--- config.mk ---
export PLATFORM = asap7
export DESIGN_NAME = dwa_dac_encoder
export DESIGN_NICKNAME = d
export VERILOG_FILES = /design/src/rtl/dwa_dac_encoder.sv
export SDC_FILE = /design/constraint.sdc
export NUM_CORES = 1
export LEC_CHECK = 0
export BUFFER_PORTS_ARGS = -buffer_cell BUFx2_ASAP7_75t_R
export CAP_MARGIN = 10
export CORE_UTILIZATION = 50
export CORNER = TC
export DETAILED_ROUTE_END_ITERATION = 10
export PLACE_DENSITY = 0.68
export SYNTH_ARGS = -nofsm -noshare
export SYNTH_HDL_FRONTEND = slang
export SYNTH_SLANG_ARGS = --single-unit
export TNS_END_PERCENT = 20
--- constraint.sdc ---
# times in ps, capacitances in fF
create_clock -name clk -period 350 [get_ports clk]
set_clock_uncertainty 5 [all_clocks]
set_input_delay 70 -clock clk [delete_from_list [all_inputs] [get_ports clk]]
set_output_delay 70 -clock clk [all_outputs]
set_load 2 [all_outputs]
--- src/rtl/dwa_dac_encoder.sv ---
`default_nettype none
// ============================================================================
// Module      : dwa_dac_encoder
// Description : Unit-element DAC encoder. Turns an unsigned code (count of
//               elements to turn on) into a one-hot-per-element enable vector.
//               It can produce a fixed thermometer code, or use data-weighted
//               averaging (DWA). DWA rotates the selected run of elements
//               around the array using a pointer. An optional LFSR dither adds
//               0 or 1 to the pointer step to break up tonal patterns.
// Ports       : clk       - rising-edge clock
//               rst_n     - asynchronous active-low reset
//               en        - sample strobe
//               mode      - 00 thermometer, 01/11 DWA, 10 DWA + dither
//               code      - number of elements to enable (0..N_EL-1)
//               el_out    - registered unit-element enables
//               ptr_out   - registered rotation pointer
//               valid_out - registered copy of en
// Revision    : 1.0 - initial release
// ============================================================================
module dwa_dac_encoder #(
    parameter int IN_W = 4
) (
    input  logic                  clk,
    input  logic                  rst_n,
    input  logic                  en,
    input  logic [1:0]            mode,
    input  logic [IN_W-1:0]       code,
    output logic [(1<<IN_W)-1:0]  el_out,
    output logic [IN_W-1:0]       ptr_out,
    output logic                  valid_out
);

    localparam int N_EL = 2**IN_W;

    localparam logic [1:0]  c_MODE_THERM  = 2'b00;
    localparam logic [1:0]  c_MODE_DITHER = 2'b10;
    localparam logic [15:0] c_LFSR_SEED   = 16'hACE1;

    logic [N_EL-1:0] r_el;
    logic [IN_W-1:0] r_ptr;
    logic            r_valid;
    logic [15:0]     r_lfsr;

    logic            w_is_therm;
    logic            w_is_dither;
    logic            w_dither;
    logic            w_lfsr_fb;
    logic [15:0]     w_lfsr_next;
    logic [IN_W-1:0] w_base;
    logic [IN_W-1:0] w_ptr_next;
    logic [N_EL-1:0] w_el_next;

    assign w_is_therm  = (mode == c_MODE_THERM);
    assign w_is_dither = (mode == c_MODE_DITHER);

    // Fibonacci LFSR, taps 16/14/13/11 expressed as right-shift bit indices
    // 0/2/3/5. The dither bit is the LSB before the shift.
    assign w_lfsr_fb   = r_lfsr[0] ^ r_lfsr[2] ^ r_lfsr[3] ^ r_lfsr[5];
    assign w_lfsr_next = {w_lfsr_fb, r_lfsr[15:1]};
    assign w_dither    = w_is_dither & r_lfsr[0];

    // Thermometer mode is a DWA selection anchored at element 0. This makes
    // both modes share a single selection network.
    assign w_base = w_is_therm ? '0 : r_ptr;

    // Pointer arithmetic wraps naturally at IN_W bits (mod N_EL).
    assign w_ptr_next = w_is_therm ? r_ptr
                                   : (r_ptr + code + IN_W'(w_dither));

    // Element j is on when its distance from the base, taken modulo N_EL,
    // is less than code. This gives exactly `code` bits set at any pointer
    // value, including selections that wrap past the top of the array.
    for (genvar gj = 0; gj < N_EL; gj++) begin : g_sel
        logic [IN_W-1:0] w_off;
        assign w_off         = IN_W'(gj) - w_base;
        assign w_el_next[gj] = (w_off < code);
    end

    always_ff @(posedge clk or negedge rst_n) begin
        if (!rst_n) begin
            r_el    <= '0;
            r_ptr   <= '0;
            r_valid <= 1'b0;
            r_lfsr  <= c_LFSR_SEED;
        end else begin
            r_valid <= en;
            if (en) begin
                r_el  <= w_el_next;
                r_ptr <= w_ptr_next;
                if (w_is_dither) begin
                    r_lfsr <= w_lfsr_next;
                end
            end
        end
    end

    assign el_out    = r_el;
    assign ptr_out   = r_ptr;
    assign valid_out = r_valid;

endmodule
`default_nettype wire

[Word-level counts from Yosys, hierarchy flattened]
Index checks and enable logic that the tools add are counted.
Cells by class
  $add $sub $neg: 18
  multiply operators: 0
  divide/modulo/power cells: 0
  $lt $le $gt $ge: 16
  eq/ne operators: 1
  shift operators: 0
  muxes and demuxes: 1
  bitwise gates (word level): 5
  reductions and logical operators: 3
Operators by type and width (count)
  less-than comparator 4 bit: 16
  subtractor 4 bit, first input constant: 8
  subtractor 3 x 4 -> 4 bit, first input constant: 4
  subtractor 1 x 4 -> 4 bit, first input constant: 2
  subtractor 2 x 4 -> 4 bit, first input constant: 2
  adder 4 x 1 -> 4 bit: 1
  adder 4 bit: 1
  two-way mux 4 bit: 1
  AND reduction 2 bit: 2
  XOR 1 bit: 3
  equality test 2 bit, second input constant: 1
  logical NOT 2 bit: 1
  AND 1 bit: 1
  NOT 1 bit: 1
Word-level totals
  register bits after elaboration: 37
  bits in latches: 0
  bits in writable memories: 0
  memory bits (read-only): 0
  bits of input ports: 9
  output and inout bits: 21
  memories kept: 0

[Longest topological paths before layout]
Gate-level depths: netlist of the first run.
  depth in word-level cells: 4
  mapped depth: 9

[Least setup slack after synthesis of the first run]
OpenSTA, ideal clock, no wires.
  path kind: input to register
  start: input port mode[0]
  end: register r_ptr[3] (netlist: ptr_out[3])
  arrival time: 289.1 ps
  required time: 336.5 ps
  slack: 47.3 ps
  stages: 9
  path through: INVx1 AND3x1 FAx1 INVx1 FAx1 FAx1 XOR2x2 AND3x1 XNOR2x2
Between the ends
  longest elaborated chain between the ends: 3
  elaborated cells between the ends (all ways): 6
  those cells by class: add/sub (1); eq/ne (1); bitwise (2); reduce/logical (2)
RTL lines
  start, declared: RTL line 26  | input logic [1:0] mode,
  equality test 2 bit or logical NOT 2 bit (tied branches): RTL line 54, 53
  AND 1 bit or NOT 1 bit (tied branches)
  adder 4 x 1 -> 4 bit or AND reduction 2 bit (tied branches)
  end signal, assigned: RTL line 89  | r_ptr <= w_ptr_next;
  end, declared: RTL line 40  | logic [IN_W-1:0] r_ptr;
Parallel ways exist; a longest one is shown, timed or not.
A chain may end at the register's enable or synchronous reset.

[Worst setup path in the final report of the first run]
  start: register r_ptr[1] (netlist: ptr_out[1])
  end: register r_el[0] (netlist: el_out[0])
Between the ends
  longest elaborated chain between the ends: 3
RTL lines
  two-way mux 4 bit: RTL line 64  | assign w_base = w_is_therm ? '0 : r_ptr;
  subtractor 1 x 4 -> 4 bit: RTL line 75  | assign w_off = IN_W'(gj) - w_base;
  less-than comparator 4 bit: RTL line 76  | assign w_el_next[gj] = (w_off < code);
  end signal, assigned: RTL line 88  | r_el <= w_el_next;
  end, declared: RTL line 39  | logic [N_EL-1:0] r_el;
No other way between the ends.

==> out/metrics.cfg, run 1 <==
[status]
outcome=completed

[pwr]
p_clk_frac=0.112
p_comb_frac=0.585
peakVddDrop_v=0.003359
switchingPower_mw=0.2834
finalPower_mw=0.7038
power_leakage_nw=30.75
seq_power_share=0.303
power_density_nw_per_um2=15560
internal_power_mw=0.4203
swShare=0.4027

[critical_path]
cp.required_ps=398
ff2ff_setup_slack_ps=24
startpoint_type=register
cpPeakStageDelay_ps=104
slowest_stage=DFFASRHQNx1
cp_top_family=compound AO/OA/AOI/OAI gates
path_cells=INVx2, OA211x2, OA211x2, OR4x1, AO221x2
cp_max_fo=11
crit_path_end_kind=register
arrival_ps=374
critPathKind=register to register
cp_common_cell=OA211x2
worst-path-buf-inv=1

[sta]
slew_violations=0
post-route-period-util=0.9322
finalHoldViolations=0
setup_tns_ps=0
finalCriticalPeriod_ps=326.3
whs_ps=18.45
rsz0062_at_grt=no
slew_headroom=0.6204
setup_violations=0
worst_pin_slew_ps=121.5
fmaxAchievable_mhz=3065

[clocking]
clk-insertion-delay-late_ps=55
clockBufferDepth=2
holdBufCountCts=0
cts-buffers-inserted=5
cts_sinks=37
clkTransAtPathRegs_ps=41
cts_tree=built
root_buffer=BUFx2
cts_setup_buffers=0
post_cts_resized=0
htreeDepth=2

[synthesis]
synthTopCellsByArea=DFFASRHQNx1 (35%), AND2x2 (5.6%), AOI21x1 (4.9%)
syn_avg_cell_area_sq_um=0.1406
ys_ff_latch=37
netlist_instances=288
async_reset_ff_frac=1.000
yosys.area.top_type_share=0.3464
syn_area_sq_um=40.49
ys.flop_type=DFFASRHQNx1
synthTopCellsByCount=DFFASRHQNx1 (37), INVx1 (29), AND2x2 (26)
synth.distinct_cells=49
yosysSeqAreaShare=0.3464
yosysWarnings=1
yosysTopAreaCell=DFFASRHQNx1
post-synth-top-count-cell=DFFASRHQNx1

[final_layout]
multiInputGateArea_sq_um=22.41
antennaDiodeCount=0
fillers=473
ff_latch_area_sq_um=14.03
syn_to_final_growth_pct=11.74
drive_gt1_frac=0.4092
nNetsFinal=358
finalInstanceArea_sq_um=45.24

[floorplan]
die_x_um=11.00
rows=33
start_util=0.5069
dieArea_sq_um=121.0
design.core.area_sq_um=79.87
die_h_um=11.00
ios=30

[place]
io_buffer_count=29
place_congestion=0.5261
place_hpwl_um=529.2
dpl-instance-area_sq_um=44.47

[global_routing]
grt_pass1_wl_um=1227
globalRouteOverflowTotal=0
grt_max_degree=25
grt_usage=0.07592
grt_pass1_vias=2608

[route]
ant_nets=0
wl_per_cell_um=1.780
firstDrtPassIters=3
viasPerCell=6.891
wl_um=735
vias=2846
drt_iter0_markers=109
drc=0

[job]
drv_cap=0

[worst_hold_path]
hold_class=input pin to async pin

cells in the final DEF, fill, tap and decap left out, types with 7 or more instances in the layout:
cell         count
AND3x1          14
DFFASRHQNx1     37
OR3x1            8
OA21x2          13
INVx1           29
NAND2x1         14
OR4x2            7
TIEHIx1         37
BUFx3           11
AND2x2          26
XNOR2x2          8
AO21x1          10
OA211x2         14
BUFx2           34
AOI21x1         17
power by group through the flow:
stage / Clock (mW) / Combinational (mW) / Sequential (mW)
6_report: 0.0786 / 0.412 / 0.213
3_3_place_gp: 0 / 0.409 / 0.217
2_1_floorplan: 0 / 0.360 / 0.206
4_1_cts: 0.0799 / 0.413 / 0.213
3_5_place_dp: 0 / 0.412 / 0.218
5_1_grt: 0.0830 / 0.432 / 0.216
metrics by stage:
stage | util | std cells | worst slack, ps
after floorplan | - | 324 | 47.33
after global placement | 0.5568 | 405 | 19.35
after detailed placement | 0.5568 | 405 | 16.04
after CTS | 0.5664 | 413 | 23.60
after global routing | 0.5664 | 413 | 13.75
final | 0.5664 | 413 | 23.74
worst register-to-register path: cells and delay by family, from the launching register on:
family	cells	stage delay [ps]
buf+inv	1	43
flops	1	104
compound gates	3	130
simple gates	1	41
registers in the layout, summed over array words and instances (netlist names):
register	cells
r_lfsr	16
valid_out	1
ptr_out	4
el_out	16
logic make-up after synthesis:
| group | after synthesis | share of synthesized area |
|---|---|---|
| simple gates | 95 | 0.2269 |
| compound gates | 83 | 0.2600 |
| buf+inv | 56 | 0.09903 |
| flops | 37 | 0.3464 |
| xor+xnor | 13 | 0.05149 |
| fa+ha+maj | 3 | 0.01512 |
| other cells | 1 | 0.001080 |
path summary, 6_finish.rpt:
kind,start,endpoint,cells after the start
setup / recovery,ptr_out[1],el_out[0],5
hold reg to reg,r_lfsr[11],r_lfsr[11],1
min in group clk,en,valid_out,2
hold / removal,rst_n,el_out[9],1
setup reg to reg,ptr_out[1],el_out[0],5
max in group asynchronous,rst_n,el_out[11],2
layout make-up:
| type | count | area share |
|---|---|---|
| Tap cell | 66 | 0.04254 |
| Clock inverter | 2 | 0.004512 |
| Clock buffer | 6 | 0.01257 |
| Sequential cell | 37 | 0.3100 |
| Multi-Input combinational cell | 194 | 0.4953 |
| Inverter | 31 | 0.03126 |
| Tie cell | 37 | 0.03577 |
| Timing Repair Buffer | 40 | 0.06800 |
metal layers:
metal,routed length (um),track usage,vias up
M7,0,0,-
M6,0,0,0
M5,16,0.01786,0
M4,58,0.02148,16
M3,362,0.1506,121
M2,298,0.1804,1614
M1,-,-,1095
Note: power is estimated with default switching activity, not from simulation.
==> run 2: changes to the inputs <==
--- a/config.mk
+++ b/config.mk
@@ -9,8 +9,9 @@
 export CAP_MARGIN = 10
 export CORE_UTILIZATION = 50
 export CORNER = TC
+export CTS_BUF_LIST = BUFx16f_ASAP7_75t_R
 export DETAILED_ROUTE_END_ITERATION = 10
-export PLACE_DENSITY = 0.68
+export PLACE_DENSITY = 0.71
 export SYNTH_ARGS = -nofsm -noshare
 export SYNTH_HDL_FRONTEND = slang
 export SYNTH_SLANG_ARGS = --single-unit
==> constraint.sdc (replaced) <==
# times in ps, capacitances in fF
create_clock -name clk -period 270 [get_ports clk]
set_clock_uncertainty 5 [all_clocks]
set_input_delay 54 -clock clk [delete_from_list [all_inputs] [get_ports clk]]
set_output_delay 54 -clock clk [all_outputs]
set_load 2 [all_outputs]
==> run 2 against run 1 <==
Effect of this change: the flow now finishes with violations (setup timing); register-to-register slack lost 62 ps; maximum frequency grew 6.0%; largest power group unchanged; critical endpoint is now ptr_out[3]; combinational power grew 53%.
==> out/metrics.cfg, run 2 (same netlist as run 1, synthesis figures left out) <==
[place]
dpl-instance-area_sq_um=47.47  ; was 44.47 sq um
io_buffer_count=29  ; unchanged
place_congestion=0.5345  ; was 0.5261
place_hpwl_um=585.6  ; was 529.2 um
dpl.cell_count=437  ; was 405

[clocking]
cts_sinks=37  ; unchanged
cts_tree=built  ; unchanged
clkTransAtPathRegs_ps=12  ; was 41 ps
htreeDepth=2  ; unchanged
clk-insertion-delay-late_ps=41  ; was 55 ps
cts-buffers-inserted=5  ; unchanged
root_buffer=BUFx16f  ; was BUFx2
clockBufferDepth=2  ; unchanged

[final_layout]
final_common_cell=BUFx3
finalInstanceArea_sq_um=50.20  ; was 45.24 sq um
antennaDiodeCount=0  ; unchanged
drive_gt1_frac=0.4752  ; was 0.4092
final_cells=449  ; was 413
nNetsFinal=394  ; was 358
layout_common_cells=BUFx3 (39), DFFASRHQNx1 (37), TIEHIx1 (37), BUFx2 (29), INVx1 (28)  ; was DFFASRHQNx1 (37), TIEHIx1 (37), BUFx2 (34), INVx1 (29), AND2x2 (26)
syn_to_final_growth_pct=23.98  ; was 11.74%

[critical_path]
worst-path-buf-inv=2  ; was 1
path_depth=9  ; was 5
path_cells=INVx1, AND3x1, FAx1, INVx1, FAx1, FAx1, XOR2x2, AND3x1, XNOR2x2  ; was INVx2, OA211x2, OA211x2, OR4x1, AO221x2
startpoint_type=register  ; unchanged
worstReg2RegStart=r_lfsr[0]  ; was ptr_out[1]
ff2ff_setup_slack_ps=-38  ; was 24 ps
cp_max_fo=2  ; was 11
crit_path_end_kind=register  ; unchanged
cp.required_ps=298  ; was 398 ps
critPathCapture=ptr_out[3]  ; was el_out[0]
critPathKind=register to register  ; unchanged
slowest_stage=DFFASRHQNx1  ; unchanged
cp_common_cell=FAx1  ; was OA211x2
cpPeakStageDelay_ps=59  ; was 104 ps
cp_top_family=adder cells  ; was compound AO/OA/AOI/OAI gates
reg2reg_to=ptr_out[3]  ; was el_out[0]
reg2reg_depth=9  ; was 5
critPathLaunch=r_lfsr[0]  ; was ptr_out[1]
arrival_ps=336  ; was 374 ps

[pwr]
seq_power_share=0.242  ; was 0.303
p_clk_frac=0.189  ; was 0.112
power_density_nw_per_um2=22060  ; was 15560 nW/um^2
internal_power_mw=0.7038  ; was 0.4203 mW
switchingPower_mw=0.4036  ; was 0.2834 mW
power_leakage_nw=38.19  ; was 30.75 nW
finalPower_mw=1.107  ; was 0.7038 mW
peakVddDrop_v=0.005651  ; was 0.003359 V
p_comb_frac=0.569  ; was 0.585
swShare=0.3645  ; was 0.4027

[floorplan]
die_h_um=11.00  ; unchanged
dieArea_sq_um=121.0  ; unchanged
start_util=0.5069  ; unchanged
rows=33  ; unchanged
die_x_um=11.00  ; unchanged
design.core.area_sq_um=79.87  ; unchanged
ios=30  ; unchanged

[job]
drv_cap=0  ; unchanged

[worst_hold_path]
hold_class=input pin to async pin  ; unchanged

[sta]
post-route-period-util=1.140  ; was 0.9322
setup_tns_ps=-180.6  ; was 0 ps
slew_headroom=0.6075  ; was 0.6204
finalCriticalPeriod_ps=307.8  ; was 326.3 ps
whs_ps=26.63  ; was 18.45 ps
worst_pin_slew_ps=125.6  ; was 121.5 ps
slew_violations=0  ; unchanged
setup_violations=12  ; was 0
worst_slack_ps=-37.76  ; was 23.74 ps
rsz0062_at_grt=yes  ; was no
fmaxAchievable_mhz=3249  ; was 3065 MHz
finalHoldViolations=0  ; unchanged

[route]
vias=3007  ; was 2846
wl_per_cell_um=1.751  ; was 1.780 um
drt_iter0_markers=100  ; was 109
firstDrtPassIters=4  ; was 3
drc=0  ; unchanged
m3_length_um=383  ; was 362 um
m4_length_um=76  ; was 58 um
viasPerCell=6.697  ; was 6.891
wl_um=786  ; was 735 um
ant_nets=0  ; unchanged
drt-m2-wl_um=311  ; was 298 um

[global_routing]
grt_pass1_vias=2791  ; was 2608
globalRouteOverflowTotal=0  ; unchanged
grt_usage=0.08309  ; was 0.07592
grt_max_degree=24  ; was 25
grt_pass1_wl_um=1326  ; was 1227 um

[status]
violations=setup timing
outcome=finished with violations  ; was completed

[run 2: worst register-to-register path, delay by kind of cell, from the launching register on]
kind	cells	stage delay, ps
simple gates	2	48
xor+xnor	2	74
fa+ha+maj	3	81
flops	1	59
buf+inv	2	32
[run 2: worst min path at each step]
stage / end / slack, ps / startpoint / cells after the start
after floorplan: r_lfsr[0] / 22 / rst_n / 0
after global placement: r_lfsr[13] / 52 / r_lfsr[13] / 1
after detailed placement: r_lfsr[4] / 52 / r_lfsr[4] / 1
after global routing: r_lfsr[12] / 28 / rst_n / 1
after CTS: el_out[14] / 29 / rst_n / 1
final: el_out[14] / 27 / rst_n / 1
[run 2: metal layers]
metal,vias to the layer above,global-route usage,share of wire
M1,1167,-,-
M5,0,0.02095,0.019
M6,0,0,0
M3,175,0.1625,0.49
M2,1647,0.2002,0.40
M4,18,0.02247,0.097
M7,-,0,0
[run 2: per-stage QoR]
stage	util	setup slack, ps
after floorplan	-	-31.09
after global placement	0.5944	-43.40
after detailed placement	0.5944	-46.77
after CTS	0.6260	-37.22
after global routing	0.6285	-47.94
final	0.6285	-37.76
[run 2: layout make-up]
type	count	area [sq um]
Clock buffer	5	1.604
Fill cell	436	29.67
Clock inverter	3	0.2624
Inverter	31	1.458
Sequential cell	37	14.03
Multi-Input combinational cell	194	22.64
Timing Repair Buffer	76	6.663
Tie cell	37	1.618
Tap cell	66	1.925
[run 2: power by group through the flow]
stage                     clock network [mW]  logic [mW]  registers, mW
after floorplan                            0       0.469          0.267
after global placement                     0       0.597          0.270
after detailed placement                   0       0.602          0.271
after CTS                              0.211       0.623          0.269
after global routing                   0.217       0.658          0.272
final                                  0.209       0.630          0.268
[run 2: what timing repair did]
action / CTS / global route
hold buffers: 0 / 0
pin swaps: 8 / 3
resized for setup: 11 / 4
setup buffers: 2 / 1
endpoints found under the setup margin: 13 / 15
cloned: 1 / 0
==> run 3: changes to the inputs <==
--- a/config.mk
+++ b/config.mk
@@ -5,6 +5,7 @@
 export SDC_FILE = /design/constraint.sdc
 export NUM_CORES = 1
 export LEC_CHECK = 0
+export ABC_AREA = 1
 export BUFFER_PORTS_ARGS = -buffer_cell BUFx2_ASAP7_75t_R
 export CAP_MARGIN = 10
 export CORE_UTILIZATION = 50
@@ -12,6 +13,7 @@
 export CTS_BUF_LIST = BUFx16f_ASAP7_75t_R
 export DETAILED_ROUTE_END_ITERATION = 10
 export PLACE_DENSITY = 0.71
+export SKIP_CTS_REPAIR_TIMING = 1
 export SYNTH_ARGS = -nofsm -noshare
 export SYNTH_HDL_FRONTEND = slang
 export SYNTH_SLANG_ARGS = --single-unit
==> run 3 against run 2 <==
Effect of this change: the run still ends with setup timing unresolved; utilization is 1.4 points higher; critical path depth stayed put; first-iteration DRC count is 69% lower; combinational power is 7.1% higher; global-route usage is 1.3 points lower; die area is 2.0% lower; power is 4.4% higher; wire length is 18% lower; via count is 13% lower; sequential power is 4% higher.
==> out/metrics.cfg, run 3 <==
[status]
outcome=finished with violations  ; unchanged
violations=setup timing  ; unchanged

[clocking]
htreeDepth=2  ; unchanged
clockBufferDepth=2  ; unchanged
cts_tree=built  ; unchanged
clkTransAtPathRegs_ps=11  ; was 12 ps
root_buffer=BUFx16f  ; unchanged
cts-buffers-inserted=5  ; unchanged
cts_sinks=37  ; unchanged
clk-insertion-delay-late_ps=40  ; was 41 ps

[route]
ant_nets=0  ; unchanged
drt_iter0_markers=31  ; was 100
drc=0  ; unchanged
firstDrtPassIters=2  ; was 4
wl_um=643  ; was 786 um
viasPerCell=5.731  ; was 6.697
m3_length_um=309  ; was 383 um
topRoutingLayerUsed=M5  ; unchanged
drt-m2-wl_um=279  ; was 311 um
wl_per_cell_um=1.416  ; was 1.751 um
m4_length_um=41  ; was 76 um
vias=2602  ; was 3007

[critical_path]
critPathLaunch=r_lfsr[0]  ; unchanged
critPathKind=register to register  ; unchanged
cp_common_cell=FAx1  ; unchanged
crit_path_end_kind=register  ; unchanged
critPathCapture=ptr_out[3]  ; unchanged
cpPeakStageDelay_ps=61  ; was 59 ps
reg2reg_depth=9  ; unchanged
path_depth=9  ; unchanged
reg2reg_to=ptr_out[3]  ; unchanged
cp_max_fo=2  ; unchanged
worst-path-buf-inv=2  ; unchanged
worstReg2RegStart=r_lfsr[0]  ; unchanged
path_cells=INVx1, AND3x1, FAx1, INVx1, FAx1, FAx1, XNOR2x2, NOR2x1, XOR2x2  ; was INVx1, AND3x1, FAx1, INVx1, FAx1, FAx1, XOR2x2, AND3x1, XNOR2x2
startpoint_type=register  ; unchanged
cp.required_ps=287  ; was 298 ps
slowest_stage=DFFASRHQNx1  ; unchanged
arrival_ps=319  ; was 336 ps
ff2ff_setup_slack_ps=-32  ; was -38 ps
cp_top_family=adder cells  ; unchanged

[pwr]
peakVddDrop_v=0.006538  ; was 0.005651 V
power_leakage_nw=33.41  ; was 38.19 nW
finalPower_mw=1.156  ; was 1.107 mW
power_density_nw_per_um2=23500  ; was 22060 nW/um^2

[synthesis]
async_reset_ff_frac=1.000  ; unchanged
synthTopCellsByCount=NAND2x1 (41), DFFASRHQNx1 (37), INVx1 (34)  ; was DFFASRHQNx1 (37), INVx1 (29), AND2x2 (26)
post-synth-top-count-cell=NAND2x1  ; was DFFASRHQNx1
yosysSeqAreaShare=0.3551  ; was 0.3464
syn_area_sq_um=39.50  ; was 40.49 sq um
yosysTopAreaCell=DFFASRHQNx1  ; unchanged
ys.flop_type=DFFASRHQNx1  ; unchanged
netlist_instances=295  ; was 288
syn_avg_cell_area_sq_um=0.1339  ; was 0.1406 sq um
synth.distinct_cells=31  ; was 49
ys_ff_latch=37  ; unchanged
yosys.area.top_type_share=0.3551  ; was 0.3464
synthTopCellsByArea=DFFASRHQNx1 (36%), NAND2x1 (9.1%), AOI21x1 (8.3%)  ; was DFFASRHQNx1 (35%), AND2x2 (5.6%), AOI21x1 (4.9%)
yosysWarnings=1  ; unchanged

[final_layout]
final_common_cell=NAND2x1  ; was BUFx3
syn_to_final_growth_pct=24.55  ; was 23.98%
drive_gt1_frac=0.3128  ; was 0.4752
final_util=0.6429  ; was 0.6285
nNetsFinal=401  ; was 394
antennaDiodeCount=0  ; unchanged
layout_common_cells=NAND2x1 (41), DFFASRHQNx1 (37), TIEHIx1 (37), INVx1 (35), NOR2x1 (32)  ; was BUFx3 (39), DFFASRHQNx1 (37), TIEHIx1 (37), BUFx2 (29), INVx1 (28)
finalInstanceArea_sq_um=49.19  ; was 50.20 sq um

[global_routing]
grt_pass1_wl_um=1113  ; was 1326 um
grt_usage=0.07020  ; was 0.08309
grt_max_degree=33  ; was 24
grt_pass1_vias=2401  ; was 2791
globalRouteOverflowTotal=0  ; unchanged

[sta]
finalCriticalPeriod_ps=301.8  ; was 307.8 ps
finalHoldViolations=0  ; unchanged
slew_violations=0  ; unchanged
post-route-period-util=1.118  ; was 1.140
slew_headroom=0.6007  ; was 0.6075
setup_tns_ps=-46.00  ; was -180.6 ps
worst_slack_ps=-31.85  ; was -37.76 ps
setup_violations=5  ; was 12
worst_pin_slew_ps=127.8  ; was 125.6 ps
rsz0062_at_grt=yes  ; unchanged
fmaxAchievable_mhz=3313  ; was 3249 MHz

[floorplan]
dieArea_sq_um=118.5  ; was 121.0 sq um
die_h_um=10.89  ; was 11.00 um
rows=32  ; was 33
design.core.area_sq_um=76.52  ; was 79.87 sq um
ios=30  ; unchanged
die_x_um=10.89  ; was 11.00 um
start_util=0.5162  ; was 0.5069

[place]
place_hpwl_um=502.3  ; was 585.6 um
dpl-instance-area_sq_um=46.83  ; was 47.47 sq um
io_buffer_count=29  ; unchanged
place_congestion=0.5540  ; was 0.5345

[job]
drv_cap=0  ; unchanged

[worst_hold_path]
hold_class=input pin to async pin  ; unchanged

[run 3: how the worst min path moves through the flow]
| stage | startpoint | endpoint | slack (ps) | depth (start not counted) |
|---|---|---|---|---|
| 2_1_floorplan | rst_n | r_lfsr[0] | 22 | 0 |
| 3_3_place_gp | el_out[3] | el_out[3] | 53 | 1 |
| 3_5_place_dp | el_out[3] | el_out[3] | 53 | 1 |
| 4_1_cts | rst_n | r_lfsr[4] | 29 | 1 |
| 5_1_grt | rst_n | r_lfsr[4] | 30 | 1 |
| 6_report | rst_n | r_lfsr[4] | 28 | 1 |
[run 3: power by group]
group          switching [mW]  internal (mW)
sequential             0.0332          0.245
clock                  0.0709          0.132
combinational           0.368          0.308
total                   0.472          0.685
[run 3: routing by layer]
layer | vias to the layer above | track usage
M3 | 84 | 0.1322
M5 | 0 | 0.01806
M6 | 0 | 0
M7 | - | 0
M1 | 1078 | -
M4 | 15 | 0.02106
M2 | 1425 | 0.1723
[run 3: cells by family after synthesis]
group / Yosys count / synth area share
fa+ha+maj: 4 / 0.01883
buf+inv: 57 / 0.09598
simple gates: 94 / 0.2289
compound gates: 89 / 0.2473
flops: 37 / 0.3551
xor+xnor: 13 / 0.05279
other cells: 1 / 0.001107
[run 3: per-stage QoR]
step | setup slack, ps | hold slack (ps) | cells
after floorplan | -30.23 | 22.33 | 331
after global placement | -28.76 | 53.47 | 442
after detailed placement | -34.36 | 52.56 | 442
after CTS | -31.48 | 28.99 | 450
after global routing | -40.86 | 29.66 | 454
final | -31.85 | 27.54 | 454
[run 3: layout make-up]
type	instances	area (sq um)
fillers	432	27.32
multi-input cells	200	21.83
flip-flops and latches	37	14.03
repair buffers	66	5.934
inverters	42	2.100
well taps	64	1.866
tie cells	37	1.618
clock buffers	5	1.604
clock inverters	3	0.2187
